This design was run with a modified .lib file in place of the original IHP SG13G2 PDK's. Gate delays, capacitances and power were changed (see the excerpt below), so these are not the results of the original IHP SG13G2. The PDK's .lef, .gds and wire RC files are unchanged.

$ cat config.mk
export PLATFORM = ihp-sg13g2
export DESIGN_NAME = sram_ctrl
export DESIGN_NICKNAME = d
export VERILOG_FILES = /design/src/rtl/sram_ctrl.sv
export SDC_FILE = /design/constraint.sdc
export NUM_CORES = 1
export LEC_CHECK = 0
export BUFFER_PORTS_ARGS = -buffer_cell sg13g2_buf_2
export CORE_ASPECT_RATIO = 1.25
export CORE_MARGIN = 20
export CORE_UTILIZATION = 38
export CTS_CLUSTER_SIZE = 7
export DETAILED_ROUTE_END_ITERATION = 7
export LIB_FILES = /design/modified/sg13g2_stdcell_typ_1p20V_25C.lib
export PLACE_DENSITY_LB_ADDON = 0.3
export RECOVER_POWER = 25
export SLEW_MARGIN = 10
export SYNTH_ARGS = -nofsm -noshare
export SYNTH_HDL_FRONTEND = slang
export SYNTH_SLANG_ARGS = --single-unit
$ cat constraint.sdc
create_clock -name clk -period 1.9 [get_ports clk]
set_input_delay 0.19 -clock clk [delete_from_list [all_inputs] [get_ports clk]]
set_output_delay 0.19 -clock clk [all_outputs]
set_load 0.01 [all_outputs]
$ cat src/rtl/sram_ctrl.sv
// SRAM initiator: converts single-beat valid/ready requests into phased
// asynchronous-SRAM write and read cycles with programmable phase widths.
module sram_ctrl #(
  parameter int AW        = 8,
  parameter int DW        = 8,
  parameter int WR_SETUP  = 1,
  parameter int WR_PULSE  = 1,
  parameter int WR_HOLD   = 1,
  parameter int RD_SETUP  = 1,
  parameter int RD_ACCESS = 2
) (
  input  logic          clk,
  input  logic          rst_n,
  input  logic          req_valid,
  output logic          req_ready,
  input  logic          req_we,
  input  logic [AW-1:0] req_addr,
  input  logic [DW-1:0] req_wdata,
  output logic          rsp_valid,
  output logic [DW-1:0] rsp_rdata,
  output logic          sram_cs,
  output logic [AW-1:0] sram_addr,
  output logic [DW-1:0] sram_din,
  output logic          sram_wr,
  output logic          sram_rd,
  input  logic [DW-1:0] sram_dout
);

  typedef enum logic [2:0] {
    IDLE,
    W_SETUP,
    W_PULSE,
    W_HOLD,
    R_SETUP,
    R_ACCESS
  } state_e;

  // Each phase counter loads N-1 on entry; the phase ends on the edge where it reads 0.
  localparam logic [3:0] WS_LOAD = 4'(WR_SETUP - 1);
  localparam logic [3:0] WP_LOAD = 4'(WR_PULSE - 1);
  localparam logic [3:0] WH_LOAD = 4'(WR_HOLD - 1);
  localparam logic [3:0] RS_LOAD = 4'(RD_SETUP - 1);
  localparam logic [3:0] RA_LOAD = 4'(RD_ACCESS - 1);

  state_e          state_q;
  logic [3:0]      cnt_q;
  logic            ready_q;
  logic            rsp_valid_q;
  logic [DW-1:0]   rdata_q;
  logic            cs_q;
  logic [AW-1:0]   addr_q;
  logic [DW-1:0]   din_q;
  logic            wr_q;
  logic            rd_q;
  logic            last_phase;

  assign last_phase = (cnt_q == 4'd0);

  // NOTE: every output is a flop assigned with <= so no input reaches an output
  // combinationally, and the async reset drops wr / raises rd without a clock.
  always_ff @(posedge clk or negedge rst_n) begin
    if (!rst_n) begin
      state_q     <= IDLE;
      cnt_q       <= 4'd0;
      ready_q     <= 1'b1;
      rsp_valid_q <= 1'b0;
      rdata_q     <= '0;
      cs_q        <= 1'b0;
      addr_q      <= '0;
      din_q       <= '0;
      wr_q        <= 1'b0;
      rd_q        <= 1'b1;
    end else begin
      rsp_valid_q <= 1'b0;
      if (state_q != IDLE && !last_phase) cnt_q <= cnt_q - 4'd1;

      case (state_q)
        IDLE: begin
          if (req_valid && ready_q) begin
            ready_q <= 1'b0;
            cs_q    <= 1'b1;
            addr_q  <= req_addr;
            if (req_we) begin
              state_q <= W_SETUP;
              cnt_q   <= WS_LOAD;
              din_q   <= req_wdata;
            end else begin
              state_q <= R_SETUP;
              cnt_q   <= RS_LOAD;
              din_q   <= '0;
            end
          end
        end
        W_SETUP: begin
          if (last_phase) begin
            state_q <= W_PULSE;
            cnt_q   <= WP_LOAD;
            wr_q    <= 1'b1;
          end
        end
        W_PULSE: begin
          if (last_phase) begin
            state_q <= W_HOLD;
            cnt_q   <= WH_LOAD;
            wr_q    <= 1'b0;
          end
        end
        W_HOLD: begin
          if (last_phase) begin
            state_q <= IDLE;
            cs_q    <= 1'b0;
            din_q   <= '0;
            ready_q <= 1'b1;
          end
        end
        R_SETUP: begin
          if (last_phase) begin
            state_q <= R_ACCESS;
            cnt_q   <= RA_LOAD;
            rd_q    <= 1'b0;
          end
        end
        R_ACCESS: begin
          if (last_phase) begin
            state_q     <= IDLE;
            rdata_q     <= sram_dout;
            rd_q        <= 1'b1;
            cs_q        <= 1'b0;
            rsp_valid_q <= 1'b1;
            ready_q     <= 1'b1;
          end
        end
        default: begin
          state_q <= IDLE;
          cnt_q   <= 4'd0;
        end
      endcase
    end
  end

  assign req_ready = ready_q;
  assign rsp_valid = rsp_valid_q;
  assign rsp_rdata = rdata_q;
  assign sram_cs   = cs_q;
  assign sram_addr = addr_q;
  assign sram_din  = din_q;
  assign sram_wr   = wr_q;
  assign sram_rd   = rd_q;

endmodule

$ cat ihp-sg13g2_excerpts/config.mk
# From ihp-sg13g2/config.mk (excerpt)
# The design's config.mk overrides what is set with ?=.
export DONT_USE_CELLS += \
sg13g2_lgcp_1 \
sg13g2_sighold \
sg13g2_slgcp_1 \
sg13g2_dfrbp_2
export IO_PLACER_V ?= Metal2
export IO_PLACER_H ?= Metal3
export MIN_ROUTING_LAYER    ?= Metal2
export MAX_ROUTING_LAYER    ?= Metal5
$ cat ihp-sg13g2_excerpts/tech.lef
# From ihp-sg13g2/lef/sg13g2_tech.lef (excerpt)
LAYER Metal1
  TYPE ROUTING ;
  DIRECTION HORIZONTAL ;
  PITCH 0.42 ;
  WIDTH 0.16 ;
END Metal1
LAYER Metal2
  TYPE ROUTING ;
  DIRECTION VERTICAL ;
  PITCH 0.48 ;
  WIDTH 0.20 ;
END Metal2
LAYER Metal3
  TYPE ROUTING ;
  DIRECTION HORIZONTAL ;
  PITCH 0.42 ;
  WIDTH 0.20 ;
END Metal3
LAYER Metal4
  TYPE ROUTING ;
  DIRECTION VERTICAL ;
  PITCH 0.48 ;
  WIDTH 0.20 ;
END Metal4
LAYER Metal5
  TYPE ROUTING ;
  DIRECTION HORIZONTAL ;
  PITCH 0.42 ;
  WIDTH 0.20 ;
END Metal5
# From ihp-sg13g2/lef/sg13g2_stdcell.lef (excerpt)
SITE CoreSite
  CLASS CORE ;
  SIZE 0.48 BY 3.78 ;
END CoreSite
$ cat ihp-sg13g2_excerpts/setRC.tcl
# From ihp-sg13g2/setRC.tcl (excerpt)
# kohm/um and pF/um, for estimates until the routed wires are extracted.
set_layer_rc -layer Metal2 -resistance 2.53519E-03 -capacitance 1.69121E-04
set_layer_rc -layer Metal3 -resistance 1.54329E-03 -capacitance 1.82832E-04
set_layer_rc -layer Metal4 -resistance 6.31424E-04 -capacitance 1.66454E-04
set_layer_rc -layer Metal5 -resistance 6.84051E-04 -capacitance 8.57431E-05
set_wire_rc -signal -resistance 2.07259E-03 -capacitance 1.73072E-04
set_wire_rc -clock -resistance 2.48603E-03 -capacitance 1.44812E-04
$ cat ihp-sg13g2_excerpts/modified/cells.lib
/* modified .lib: these are not the original PDK's values */
/* Excerpt of the modified library that the flow read. It holds, for a selection of cell families,
   the type with the most total area after synthesis of run 1. Some cells of the worst setup path
   after synthesis of run 1 are included. Delay tables are given for some arcs of that path, cut to
   the rows and columns near its slews and loads. Where several tables fit an arc's edges, the
   slowest sets its delay; tables that set no delay on this path are left out. The other tables are
   samples, cut to their first index points. Other cells, attributes and tables are omitted. */
/* /design/modified/sg13g2_stdcell_typ_1p20V_25C.lib (modified) */
library (sg13g2_stdcell_typ_1p20V_25C) {
  delay_model : table_lookup;
  capacitive_load_unit (1,pf);
  leakage_power_unit : "1pW";
  time_unit : "1ns";
  voltage_unit : "1V";
  nom_voltage : 1.2;
  power_lut_template (POWER_7x7ds1) {
    variable_1 : input_transition_time;
    variable_2 : total_output_net_capacitance;
  }
  lu_table_template (TIMING_DELAY_7x7ds1) {
    variable_1 : input_net_transition;
    variable_2 : total_output_net_capacitance;
  }
  power_lut_template (passive_POWER_7x1ds1) {
    variable_1 : input_transition_time;
  }
  cell (sg13g2_a21oi_1) {
    area : 9.072;
    cell_leakage_power : 182.018;
    pin (Y) {
      direction : "output";
      function : "!((A1*A2)+B1)";
      max_capacitance : 0.3;
      timing () {
        related_pin : "A1";
        timing_sense : negative_unate;
        timing_type : combinational;
        cell_rise (TIMING_DELAY_7x7ds1) {
          index_1 ("0.0186, 0.0966, 0.174");
          index_2 ("0.001, 0.0234, 0.039");
          values ( \
            "0.0422192, 0.160833, 0.241862", \
            "0.065383, 0.190046, 0.271457", \
            "0.0780629, 0.214607, 0.297054" \
          );
        }
      }
    }
    pin (A1) {
      direction : "input";
      capacitance : 0.00241114;
    }
    pin (A2) {
      direction : "input";
      capacitance : 0.00243959;
    }
    pin (B1) {
      direction : "input";
      capacitance : 0.00230263;
    }
  }
  cell (sg13g2_and2_1) {
    area : 9.072;
    cell_leakage_power : 232.561;
    pin (X) {
      direction : "output";
      function : "(A*B)";
      max_capacitance : 0.3;
    }
    pin (A) {
      direction : "input";
      capacitance : 0.00259341;
    }
    pin (B) {
      direction : "input";
      capacitance : 0.00258684;
    }
  }
  cell (sg13g2_and3_1) {
    area : 12.7008;
    pin (X) {
      direction : "output";
      function : "(A*B*C)";
      max_capacitance : 0.3;
      timing () {
        related_pin : "B";
        timing_sense : positive_unate;
        timing_type : combinational;
        cell_rise (TIMING_DELAY_7x7ds1) {
          index_1 ("0.0966, 0.174, 0.3294");
          index_2 ("0.001, 0.0234");
          values ( \
            "0.0999314, 0.158596", \
            "0.117468, 0.177415", \
            "0.143626, 0.205969" \
          );
        }
      }
    }
    pin (A) {
      direction : "input";
      capacitance : 0.00258643;
    }
    pin (B) {
      direction : "input";
      capacitance : 0.0025647;
    }
    pin (C) {
      direction : "input";
      capacitance : 0.00257293;
    }
  }
  cell (sg13g2_buf_8) {
    area : 23.5872;
    cell_leakage_power : 1170.65;
    pin (X) {
      direction : "output";
      function : "A";
      max_capacitance : 2.4;
      timing () {
        related_pin : "A";
        timing_sense : positive_unate;
        timing_type : combinational;
        cell_rise (TIMING_DELAY_7x7ds1) {
          index_1 ("0.0186, 0.0966, 0.174");
          index_2 ("0.001, 0.1872");
          values ( \
            "0.0441376, 0.101682", \
            "0.074006, 0.132479", \
            "0.093438, 0.153462" \
          );
        }
      }
    }
    pin (A) {
      direction : "input";
      capacitance : 0.00856578;
    }
  }
  cell (sg13g2_dfrbpq_1) {
    area : 48.9888;
    cell_leakage_power : 1148.66;
    pin (Q) {
      direction : "output";
      function : "IQ";
      max_capacitance : 0.3;
      timing () {
        related_pin : "CLK";
        timing_sense : non_unate;
        timing_type : rising_edge;
        cell_fall (TIMING_DELAY_7x7ds1) {
          index_1 ("0.0186, 0.0966, 0.174");
          index_2 ("0.001, 0.0234");
          values ( \
            "0.129599, 0.175659", \
            "0.161191, 0.207357", \
            "0.182429, 0.22857" \
          );
        }
      }
    }
    pin (CLK) {
      direction : "input";
      capacitance : 0.00279738;
      internal_power () {
        rise_power (passive_POWER_7x1ds1) {
          index_1 ("0.0186, 0.0966, 0.174");
          values ( \
            "0.00905838, 0.00874161, 0.00876326" \
          );
        }
      }
    }
    pin (D) {
      direction : "input";
      capacitance : 0.00143382;
    }
    pin (RESET_B) {
      direction : "input";
      capacitance : 0.00513753;
    }
    ff (IQ,IQN) {
      clear : "RESET_B'";
      clocked_on : "CLK";
      next_state : "D";
    }
  }
  cell (sg13g2_inv_1) {
    area : 5.4432;
    cell_leakage_power : 102.065;
    pin (Y) {
      direction : "output";
      function : "!(A)";
      max_capacitance : 0.3;
      timing () {
        related_pin : "A";
        timing_sense : negative_unate;
        timing_type : combinational;
        cell_rise (TIMING_DELAY_7x7ds1) {
          index_1 ("0.0186, 0.0966, 0.174");
          index_2 ("0.001, 0.0234, 0.039");
          values ( \
            "0.01748, 0.0721624, 0.108916", \
            "0.0338584, 0.108272, 0.146491", \
            "0.0420404, 0.136876, 0.179551" \
          );
        }
      }
    }
    pin (A) {
      direction : "input";
      capacitance : 0.00324022;
    }
  }
  cell (sg13g2_mux2_1) {
    area : 18.144;
    cell_leakage_power : 322.704;
    pin (X) {
      direction : "output";
      function : "(!S*A0)+(S*A1)";
      max_capacitance : 0.3;
      timing () {
        related_pin : "S";
        timing_sense : negative_unate;
        timing_type : combinational;
        when : "(A0 * !A1)";
        cell_fall (TIMING_DELAY_7x7ds1) {
          index_1 ("0.0186, 0.0966");
          index_2 ("0.001, 0.0234");
          values ( \
            "0.098411, 0.145326", \
            "0.122114, 0.168978" \
          );
        }
      }
      internal_power () {
        related_pin : "S";
        rise_power (POWER_7x7ds1) {
          index_1 ("0.0186, 0.0966, 0.174");
          index_2 ("0.001, 0.0234, 0.039");
          values ( \
            "0.00689835, 0.0071876, 0.0072085", \
            "0.00682893, 0.00710351, 0.0071479", \
            "0.00680521, 0.00702599, 0.00707281" \
          );
        }
      }
    }
    pin (A0) {
      direction : "input";
      capacitance : 0.00247469;
    }
    pin (A1) {
      direction : "input";
      capacitance : 0.0025673;
    }
    pin (S) {
      direction : "input";
      capacitance : 0.00449478;
    }
  }
  cell (sg13g2_nand4_1) {
    area : 10.8864;
    cell_leakage_power : 171.239;
    pin (Y) {
      direction : "output";
      function : "!(A*B*C*D)";
      max_capacitance : 0.3;
      timing () {
        related_pin : "A";
        timing_sense : negative_unate;
        timing_type : combinational;
        cell_rise (TIMING_DELAY_7x7ds1) {
          index_1 ("0.0186, 0.0966, 0.174");
          index_2 ("0.001, 0.0234, 0.039");
          values ( \
            "0.015535, 0.0517289, 0.0763737", \
            "0.0299394, 0.0763789, 0.101768", \
            "0.0370908, 0.0960359, 0.124257" \
          );
        }
      }
    }
    pin (A) {
      direction : "input";
      capacitance : 0.00229682;
    }
    pin (B) {
      direction : "input";
      capacitance : 0.00240827;
    }
    pin (C) {
      direction : "input";
      capacitance : 0.00242326;
    }
    pin (D) {
      direction : "input";
      capacitance : 0.00239947;
    }
  }
  cell (sg13g2_nor2b_1) {
    area : 9.072;
    cell_leakage_power : 282.66;
    pin (Y) {
      direction : "output";
      function : "!(A+!B_N)";
      max_capacitance : 0.3;
    }
    pin (A) {
      direction : "input";
      capacitance : 0.00304042;
    }
    pin (B_N) {
      direction : "input";
      capacitance : 0.00235657;
    }
  }
  cell (sg13g2_nor4_2) {
    area : 21.7728;
    pin (Y) {
      direction : "output";
      function : "!(A+B+C+D)";
      max_capacitance : 0.6;
      timing () {
        related_pin : "A";
        timing_sense : negative_unate;
        timing_type : combinational;
        cell_rise (TIMING_DELAY_7x7ds1) {
          index_1 ("0.0186, 0.0966, 0.174");
          index_2 ("0.001, 0.0468");
          values ( \
            "0.0889632, 0.308891", \
            "0.109328, 0.329696", \
            "0.122651, 0.345323" \
          );
        }
      }
    }
    pin (A) {
      direction : "input";
      capacitance : 0.00598924;
    }
    pin (B) {
      direction : "input";
      capacitance : 0.00594585;
    }
    pin (C) {
      direction : "input";
      capacitance : 0.00589894;
    }
    pin (D) {
      direction : "input";
      capacitance : 0.00575533;
    }
  }
  cell (sg13g2_o21ai_1) {
    area : 9.072;
    cell_leakage_power : 198.825;
    pin (Y) {
      direction : "output";
      function : "!((A1+A2)*B1)";
      max_capacitance : 0.3;
      timing () {
        related_pin : "A1";
        timing_sense : negative_unate;
        timing_type : combinational;
        cell_rise (TIMING_DELAY_7x7ds1) {
          index_1 ("0.0186, 0.0966, 0.174");
          index_2 ("0.001, 0.0234");
          values ( \
            "0.035426, 0.118522", \
            "0.0505346, 0.135697", \
            "0.0603585, 0.150395" \
          );
        }
      }
      internal_power () {
        related_pin : "B1";
        rise_power (POWER_7x7ds1) {
          index_1 ("0.0186, 0.0966");
          index_2 ("0.001, 0.0234");
          values ( \
            "0.00124282, 0.0016197", \
            "0.00113027, 0.00144649" \
          );
        }
      }
    }
    pin (A1) {
      direction : "input";
      capacitance : 0.0034727;
    }
    pin (A2) {
      direction : "input";
      capacitance : 0.00344082;
    }
    pin (B1) {
      direction : "input";
      capacitance : 0.00330592;
    }
  }
  cell (sg13g2_or4_2) {
    area : 16.3296;
    cell_leakage_power : 294.247;
    pin (X) {
      direction : "output";
      function : "(A+B+C+D)";
      max_capacitance : 0.6;
      timing () {
        related_pin : "A";
        timing_sense : positive_unate;
        timing_type : combinational;
        cell_rise (TIMING_DELAY_7x7ds1) {
          index_1 ("0.0186, 0.0966");
          index_2 ("0.001, 0.0468");
          values ( \
            "0.0598405, 0.118069", \
            "0.0947862, 0.153208" \
          );
        }
      }
    }
    pin (A) {
      direction : "input";
      capacitance : 0.00200298;
    }
    pin (B) {
      direction : "input";
      capacitance : 0.0019462;
    }
    pin (C) {
      direction : "input";
      capacitance : 0.00192153;
    }
    pin (D) {
      direction : "input";
      capacitance : 0.00185489;
    }
  }
  cell (sg13g2_xor2_1) {
    area : 14.5152;
    cell_leakage_power : 299.404;
    pin (X) {
      direction : "output";
      function : "(A^B)";
      max_capacitance : 0.3;
      timing () {
        related_pin : "A";
        timing_sense : non_unate;
        timing_type : combinational;
        cell_rise (TIMING_DELAY_7x7ds1) {
          index_1 ("0.0186, 0.0966");
          index_2 ("0.001, 0.0234, 0.039");
          values ( \
            "0.0528536, 0.1716, 0.25293", \
            "0.0786056, 0.20139, 0.282984" \
          );
        }
      }
    }
    pin (A) {
      direction : "input";
      capacitance : 0.00505584;
    }
    pin (B) {
      direction : "input";
      capacitance : 0.00451934;
    }
  }
}
Results with the modified .lib:
Use of the excerpt's cells after synthesis of run 1
{"lib_cell": "dfrbpq_1", "n": 36, "total_area_um2": 1763.6}
{"lib_cell": "mux2_1", "n": 17, "total_area_um2": 308.4}
{"lib_cell": "o21ai_1", "n": 21, "total_area_um2": 190.5}
{"lib_cell": "nand4_1", "n": 11, "total_area_um2": 119.8}
{"lib_cell": "buf_8", "n": 2, "total_area_um2": 47.2}
{"lib_cell": "a21oi_1", "n": 5, "total_area_um2": 45.4}
{"lib_cell": "inv_1", "n": 7, "total_area_um2": 38.1}
{"lib_cell": "nor2b_1", "n": 4, "total_area_um2": 36.3}
{"lib_cell": "or4_2", "n": 2, "total_area_um2": 32.7}
{"lib_cell": "nor4_2", "n": 1, "total_area_um2": 21.8}
{"lib_cell": "and2_1", "n": 2, "total_area_um2": 18.1}
{"lib_cell": "xor2_1", "n": 1, "total_area_um2": 14.5}
{"lib_cell": "and3_1", "n": 1, "total_area_um2": 12.7}
{"lib_cell": "other types (15)", "n": 31, "total_area_um2": 332.0}
{"lib_cell": "total", "n": 141, "total_area_um2": 2981.1}

Worst setup path after synthesis of run 1, arc by arc
No wires, ideal clock.
{"block": "synth_path_start", "path_type": "register to register", "launch_clock_arrival_ns": 0.0000}
{"lib_cell": "dfrbpq_1", "arc": "CLK -> Q", "edge_in_out": "rise -> fall", "input_transition_ns": 0.0000, "fanout": 8, "load_cap_pF": 0.0227, "arc_delay_ns": 0.1667}
{"lib_cell": "nor4_2", "arc": "A -> Y", "edge_in_out": "fall -> rise", "input_transition_ns": 0.0645, "fanout": 6, "load_cap_pF": 0.0143, "arc_delay_ns": 0.1649}
{"lib_cell": "and3_1", "arc": "B -> X", "edge_in_out": "rise -> rise", "input_transition_ns": 0.1457, "fanout": 1, "load_cap_pF": 0.0087, "arc_delay_ns": 0.1315}
{"lib_cell": "buf_8", "arc": "A -> X", "edge_in_out": "rise -> rise", "input_transition_ns": 0.0429, "fanout": 10, "load_cap_pF": 0.0408, "arc_delay_ns": 0.0658}
{"lib_cell": "mux2_1", "arc": "S -> X", "edge_in_out": "rise -> fall", "input_transition_ns": 0.0274, "fanout": 1, "load_cap_pF": 0.0014, "arc_delay_ns": 0.1020}
{"block": "synth_capture", "t_arrival_ns": 0.6309, "t_required_ns": 1.8005, "setup_slack_ns": 1.1695}

Results with the modified .lib:
==> results of run 1 <==
==> cell type report <==
| type | instances | area (µm²) |
|---|---|---|
| clock buffer | 9 | 131 |
| clock inverter | 4 | 21.8 |
| fill | 433 | 3820 |
| inverter | 7 | 38.1 |
| multi-input combinational | 86 | 1050 |
| sequential | 36 | 1760 |
| timing repair buffer | 72 | 622 |
==> logic make-up after synthesis <==
| group | count (synthesis) |
|---|---|
| compound gates | 32 |
| simple gates | 36 |
| flops | 36 |
| xor+xnor | 1 |
| mux | 17 |
| buf+inv | 19 |
==> worst min-delay path, cell delays in order <==
cell	delay [ps]
buf_2	40
nand4_1	20
o21ai_1	20
==> how the worst max path moves through the flow <==
stage	from	endpoint	slack, ps	cells past startpoint
floorplan	cnt_q[0]	rsp_rdata[0]	1170	4
global placement	cnt_q[0]	rsp_rdata[7]	940	4
detailed placement	req_valid	sram_addr[2]	900	5
CTS	state_q[2]	rsp_rdata[3]	910	5
global route	state_q[2]	rsp_rdata[7]	840	5
finish	state_q[2]	rsp_rdata[3]	920	5
==> routing by layer <==
layer	vias up	track usage, %	wire length [µm]	share of wire, %
Metal5	-	0	0	0
Metal1	685	-	-	-
Metal3	23	8.48	2900	47
Metal4	0	0	107	1.7
Metal2	630	12.8	3120	51
==> through the flow <==
step / hold slack (ps) / total power, µW / cell area [µm²]
global placement: 212 / 2030 / 3470
finish: 133 / 2350 / 3620
global route: 117 / 2490 / 3620
detailed placement: 215 / 2070 / 3470
floorplan: 218 / 1750 / 2980
CTS: 126 / 2380 / 3620
==> flip-flops by register name (all words and copies together), names as in the netlist <==
name	flops
sram_cs	1
cnt_q	4
rsp_valid	1
state_q	3
sram_wr	1
sram_rd	1
sram_addr	8
sram_din	8
rsp_rdata	8
req_ready	1
==> synthesized netlist by cell type, types with 3 or more instances <==
| library cell | number | area [µm²] |
|---|---|---|
| nand4_1 | 11 | 120 |
| buf_1 | 5 | 36.3 |
| a21o_1 | 3 | 38.1 |
| buf_2 | 4 | 36.3 |
| dfrbpq_1 | 36 | 1760 |
| a21oi_1 | 5 | 45.4 |
| nand3b_1 | 3 | 38.1 |
| mux2_1 | 17 | 308 |
| o21ai_1 | 21 | 191 |
| nor2b_1 | 4 | 36.3 |
| inv_1 | 7 | 38.1 |
| a221oi_1 | 3 | 43.5 |
==> power groups by stage <==
stage	Combinational (µW)	Sequential [µW]	Clock, µW
2_1_floorplan	370	1380	0
3_3_place_gp	689	1350	0
3_5_place_dp	709	1360	0
4_1_cts	718	1350	314
5_1_grt	776	1380	342
6_report	704	1350	301
==> results.yml, run 1 <==
hold_path:
  min_path_type: "in -> reg"
  hold_path_end: "sram_din[0]"
  min_path_cells: 3
  hp-start: "req_wdata[0]"
worst_setup_path:
  worstSetupEndpointType: "register"
  crit_arrival_ps: 1050
  rr_worst_depth: 5
  slowest_stage: "dfrbpq_1"
  path_class: "reg -> reg"
  path_buf_inv: 2
  crit_top_cell: "buf_1"
  critPathTopFamily: "buffers and inverters"
  ff2ff_setup_slack_ps: 920
  required_ps: 1970
  crit_chain: "buf_1 > nor2b_1 > and3_1 > buf_1 > mux2_1"
  crit_fanout: 8
  r2r_start: "state_q[2]"
  cp-start-kind: "register"
  slowest_delay_ps: 210
  r2r-end: "rsp_rdata[3]"
power:
  power.density_nw_per_um2: 650
  clkPwrFrac_pct: 12.8
  p_int_uw: 1650
  total_leakage_power_uw: 0.434
  vdd_drop_max_uv: 3030
  p_sw_share_pct: 29.8
  p_seq_share_pct: 57.2
  switching_power_uw: 701
  combPwrFrac_pct: 29.9
sta:
  finClkSkew_ps: 3.34
  slew_viol_final: 0
  timing.final.crit_share_pct: 51.7
  slew_headroom_pct: 91.6
  worst_slack_ps: 917
  finalSetupViolations: 0
  hold_violations: 0
  tns_ps: 0
  finalWorstPathRequiredPeriod_ps: 983
  worst_pin_slew_ps: 210
  drv_fanout: 0
  clock.fmax_mhz: 1020
  grt_setup_unrepaired: "false"
floorplanning:
  die_h_um: 139
  std_cell_rows: 25
  die_w_um: 119
  initial_utilization_pct: 40.1
  io_pins: 57
  floorplan.core_area_um2: 7440
  num_tap_cells: 0
  dieArea_um2: 16600
placement:
  preCtsSetupSlack_ps: 904
  port_buffers: 56
  dp_hpwl_um: 4790
  place_congestion: 0.538
  placedCellCount: 201
synthesis:
  ys_ff_latch: 36
  avgSynthCellArea_um2: 21.1
  synthSimpleGateAreaFrac_pct: 13.6
  synthMuxAreaShare_pct: 10.3
  synth.net_count: 169
  synth_area_um2: 2980
  syn_inst: 141
  synth-xor-area-share_pct: 0.487
  yosysUniqueCellTypes: 28
  synth-compound-area-share_pct: 10.7
  synth_top_flop_cell: "dfrbpq_1"
  synth.yosys.seq_area_share_pct: 59.2
  synth_warnings: 1
  synth_comb_area_leader: "simple AND/OR/NAND/NOR gates"
cells_and_area:
  fin_util_pct: 48.7
  area_delta_synth_final_pct: 21.5
  final_common_cell: "buf_2"
  most-common-layout-cells: "55 x buf_2, 36 x dfrbpq_1, 21 x o21ai_1, 17 x mux2_1, 17 x buf_1"
  finalNetCount: 240
  diodes: 0
  drive_above_1_share_pct: 32.2
  final_cells: 214
drt:
  viasPerCell: 6.25
  wirelength_um: 6140
  drtIter0Drc: 79
  postRouteAntennaNets: 0
  avgRoutedWirePerCell_um: 28.7
  via_count: 1338
  drc: 0
  drt_pass1_iterations: 4
cts:
  path_clk_slew_ps: 30
  cts.path.max_buffers: 2
  cts_hold_buf: 0
  cts_tree: "built"
  cts_resized: 0
  insertion_delay_ps: 170
  cts_root_buffer: "buf_4"
  cts_sinks: 36
  cts_setup_buffers: 0
  cts_buffers: 9
  cts_max_level: 3
status:
  status: "complete, no violations"
global_routing:
  grt_max_degree: 9
  grt_pass1_wl_um: 9250
  overflow: 0
  grt_pass1_vias: 1420
  grtUsageTotal_pct: 5.19
  antenna_found_initial: 0
job:
  cap_violations: 0
(Power assumes the default switching activity.)
==> run 2: changes to the inputs <==
clock period = 0.9 ns   (was 1.9 ns; I/O delays follow)
Results with the modified .lib:
==> results.yml, run 2 (synthesis gave the netlist of run 1 again) <==
status:
  status: "complete, no violations"
floorplanning:
  floorplan.core_area_um2: 7440
  io_pins: 57
  std_cell_rows: 25
  initial_utilization_pct: 40.1
  dieArea_um2: 16600
  num_tap_cells: 0
  die_w_um: 119
  die_h_um: 139
cells_and_area:
  area_delta_synth_final_pct: 23.1
  most-common-layout-cells: "57 x buf_2, 36 x dfrbpq_1, 21 x o21ai_1, 18 x buf_1, 17 x mux2_1"
  finalNetCount: 244
  final_common_cell: "buf_2"
  final_cells: 218
  seqCellArea_um2: 1760
  fillers: 419
  diodes: 0
  drive_above_1_share_pct: 33.0
  multiInputGateArea_um2: 1050
drt:
  postRouteAntennaNets: 0
  avgRoutedWirePerCell_um: 27.4
  via_count: 1314
  drt_pass1_iterations: 4
  drtIter0Drc: 74
  wirelength_um: 5980
  drc: 0
  viasPerCell: 6.03
cts:
  cts_sinks: 36
  cts.path.max_buffers: 2
  path_clk_slew_ps: 30
  cts_root_buffer: "buf_4"
  cts_max_level: 3
  cts_resized: 0
  cts_hold_buf: 0
  cts_setup_buffers: 0
  insertion_delay_ps: 170
  cts_tree: "built"
  cts_buffers: 9
sta:
  grt_setup_unrepaired: "false"
  finalWorstPathRequiredPeriod_ps: 810
  finClkSkew_ps: 2.83
  tns_ps: 0
  finalSetupViolations: 0
  clock.fmax_mhz: 1230
  worst_pin_slew_ps: 213
  hold_violations: 0
  slew_headroom_pct: 91.5
  timing.final.crit_share_pct: 90.0
  drv_fanout: 0
  slew_viol_final: 0
power:
  total_leakage_power_uw: 0.435
  vdd_drop_max_uv: 16700
  power.density_nw_per_um2: 1360
worst_setup_path:
  crit_arrival_ps: 860
  r2r-end: "cnt_q[1]"
  slowest_delay_ps: 220
  worstSetupEndpointType: "register"
  path_class: "reg -> reg"
  crit_fanout: 8
  critPathLaunch: "state_q[1]"
  required_ps: 950
  cp-start-kind: "register"
  rr_worst_depth: 4
  ff2ff_setup_slack_ps: 90
  r2r_start: "state_q[1]"
  crit_chain: "nor3_2 > buf_1 > or4_2 > a221oi_1"
  slowest_stage: "dfrbpq_1"
placement:
  place_congestion: 0.529
  placedCellCount: 205
  port_buffers: 56
  dp_hpwl_um: 4730
global_routing:
  grt_pass1_wl_um: 8990
  antenna_found_initial: 0
  grt_pass1_vias: 1378
  overflow: 0
  grt_max_degree: 9
  grtUsageTotal_pct: 5.09
hold_path:
  hp-start: "req_wdata[2]"
  min_path_cells: 3
  min_path_type: "in -> reg"
  hold_path_end: "sram_din[2]"
job:
  cap_violations: 0
-- run 2: changes by cell type in the layout (fill, tap and decap cells not counted), sizes merged --
cell,change
buf,+4
-- run 2: cell type report --
class                           instances  share of cell area, %
Inverter                                7                   1.04
Multi-Input combinational cell         86                   28.5
Timing Repair Buffer                   76                   18.3
Clock buffer                            9                   3.56
Sequential cell                        36                   48.0
Clock inverter                          4                  0.593
-- run 2: routing by layer --
| layer | vias to the layer above | GRT usage, % | routed length [µm] |
|---|---|---|---|
| Metal1 | 697 | - | - |
| Metal2 | 605 | 13.1 | 3300 |
| Metal3 | 12 | 7.90 | 2640 |
| Metal4 | 0 | 0 | 42 |
| Metal5 | - | 0 | 0 |
-- run 2: worst max-delay path by stage --
stage | to | slack, ps | cells after the start
after floorplan | rsp_rdata[0] | 170 | 4
after global placement | state_q[0] | 100 | 4
after detailed placement | cnt_q[1] | 100 | 4
after CTS | state_q[0] | 90 | 4
after global routing | state_q[0] | 40 | 4
final | cnt_q[1] | 90 | 4
-- run 2: worst max-delay path: cells and delay by family (launching register included) --
family                 cells  cell delay, ps
and+or+nand+nor            2             240
buffers and inverters      1             110
AOI/OAI and AO/OA          1             130
DFF                        1             220
-- run 2: report_power, final --
group / switching [µW] / internal, µW
Sequential: 249 / 2580
Combinational: 852 / 667
Clock: 363 / 267
Total: 1460 / 3510
-- run 2: stage by stage --
stage               utilization [%]  setup slack (ps)  hold WS, ps  total power, µW  cell area [µm²]
floorplan                         -               170          152             3690             2980
global placement               47.3               104          203             4330             3520
detailed placement             47.3               100          206             4390             3520
CTS                            49.4              90.3         22.6             5050             3670
global route                   49.3              41.0         15.3             5290             3670
finish                         49.3              90.2         33.8             4970             3670
==> run 3: changes to the inputs <==
CORE_ASPECT_RATIO = 0.5   (was 1.25)
SKIP_LAST_GASP = 1   (was default)
clock period = 1 ns   (was 0.9 ns; I/O delays follow)
Results with the modified .lib:
==> results.yml, run 3 (synthesis gave the netlist of run 1 again) <==
worst_setup_path:
  required_ps: 1070
  r2r-end: "rsp_rdata[5]"
  path_buf_inv: 1
  crit_arrival_ps: 920
  slowest_delay_ps: 190
  cp.depth: 4
  crit_fanout: 8
  rr_worst_depth: 4
  cp-endpoint: "rsp_rdata[5]"
  slowest_stage: "dfrbpq_1"
  critPathLaunch: "cnt_q[0]"
  crit_chain: "nor4_2 > and3_1 > buf_1 > mux2_1"
  cp-start-kind: "register"
  r2r_start: "cnt_q[0]"
  ff2ff_setup_slack_ps: 150
  path_class: "reg -> reg"
  worstSetupEndpointType: "register"
  critPathTopFamily: "simple AND/OR/NAND/NOR gates"
hold_path:
  min_path_type: "in -> reg"
  hp-start: "req_wdata[0]"
floorplanning:
  initial_utilization_pct: 42.1
  io_pins: 57
  die_w_um: 165
  floorplan.core_area_um2: 7080
  num_tap_cells: 0
  std_cell_rows: 15
  dieArea_um2: 17000
  die_h_um: 103
power:
  power.density_nw_per_um2: 1220
  total_leakage_power_uw: 0.394
  power_uw: 4440
  vdd_drop_max_uv: 13900
cts:
  insertion_delay_ps: 170
  path_clk_slew_ps: 30
  cts.path.max_buffers: 2
  cts_root_buffer: "buf_4"
  cts_setup_buffers: 0
  cts_buffers: 9
  cts_tree: "built"
  cts_sinks: 36
  cts_resized: 0
  cts_hold_buf: 0
  cts_max_level: 3
placement:
  port_buffers: 56
  post_dp_cell_area_um2: 3510
  preCtsSetupSlack_ps: 141
  place_congestion: 0.513
  dp_hpwl_um: 4490
sta:
  slew_headroom_pct: 91.5
  hold_violations: 0
  slew_viol_final: 0
  timing.final.crit_share_pct: 84.8
  finalSetupViolations: 0
  worst_pin_slew_ps: 213
  tns_ps: 0
  clock.fmax_mhz: 1180
  finClkSkew_ps: 2.73
  finalWorstPathRequiredPeriod_ps: 848
  worst_slack_ps: 152
  drv_fanout: 0
  grt_setup_unrepaired: "false"
drt:
  wirelength_um: 5820
  postRouteAntennaNets: 0
  drt_pass1_iterations: 4
  viasPerCell: 5.93
  drc: 0
  avgRoutedWirePerCell_um: 27.1
  drtIter0Drc: 45
  via_count: 1275
global_routing:
  grtUsageTotal_pct: 4.77
  grt_pass1_vias: 1358
  overflow: 0
  grt_pass1_wl_um: 8810
  grt_max_degree: 9
  antenna_found_initial: 0
cells_and_area:
  fin_area_um2: 3650
  final_common_cell: "buf_2"
  drive_above_1_share_pct: 33.0
  finalNetCount: 241
  fin_util_pct: 51.5
  diodes: 0
  most-common-layout-cells: "56 x buf_2, 36 x dfrbpq_1, 21 x o21ai_1, 17 x mux2_1, 16 x buf_1"
  area_delta_synth_final_pct: 22.3
status:
  status: "complete, no violations"
job:
  cap_violations: 0
-- run 3: cell type report --
| class | instances | area [µm²] |
|---|---|---|
| flip-flops and latches | 36 | 1760 |
| clock inverters | 4 | 21.8 |
| repair buffers | 73 | 648 |
| clock buffers | 9 | 131 |
| fillers | 411 | 3430 |
| inverters | 7 | 38.1 |
| multi-input cells | 86 | 1050 |
-- run 3: tightest hold or removal path, cell delays in order --
cell and delay (ps):
buf_2 40, nand4_1 20, o21ai_1 20
-- run 3: power breakdown --
part / switching, µW / internal (µW)
registers: 227 / 2320
logic: 731 / 593
clock network: 325 / 241
total: 1280 / 3150
-- run 3: worst min path at each step --
stage / to / slack, ps / depth (start not counted)
4_1_cts: sram_din[0] / 30 / 3
2_1_floorplan: sram_din[0] / 160 / 2
3_5_place_dp: sram_din[2] / 210 / 2
6_report: sram_din[0] / 40 / 3
3_3_place_gp: sram_din[6] / 210 / 2
5_1_grt: sram_din[4] / 20 / 3
-- run 3: metrics by stage --
step           instances  hold slack, ps
6_report             215            38.9
5_1_grt              215            19.8
4_1_cts              215            28.2
3_5_place_dp         202             212
3_3_place_gp         202             210
2_1_floorplan        141             162
-- run 3: per-layer routing --
layer | global-route usage [%] | vias up | routed length, µm
Metal5 | 0 | - | 0
Metal4 | 0 | 0 | 106
Metal3 | 8.02 | 21 | 2680
Metal2 | 11.4 | 568 | 3040
Metal1 | - | 686 | -
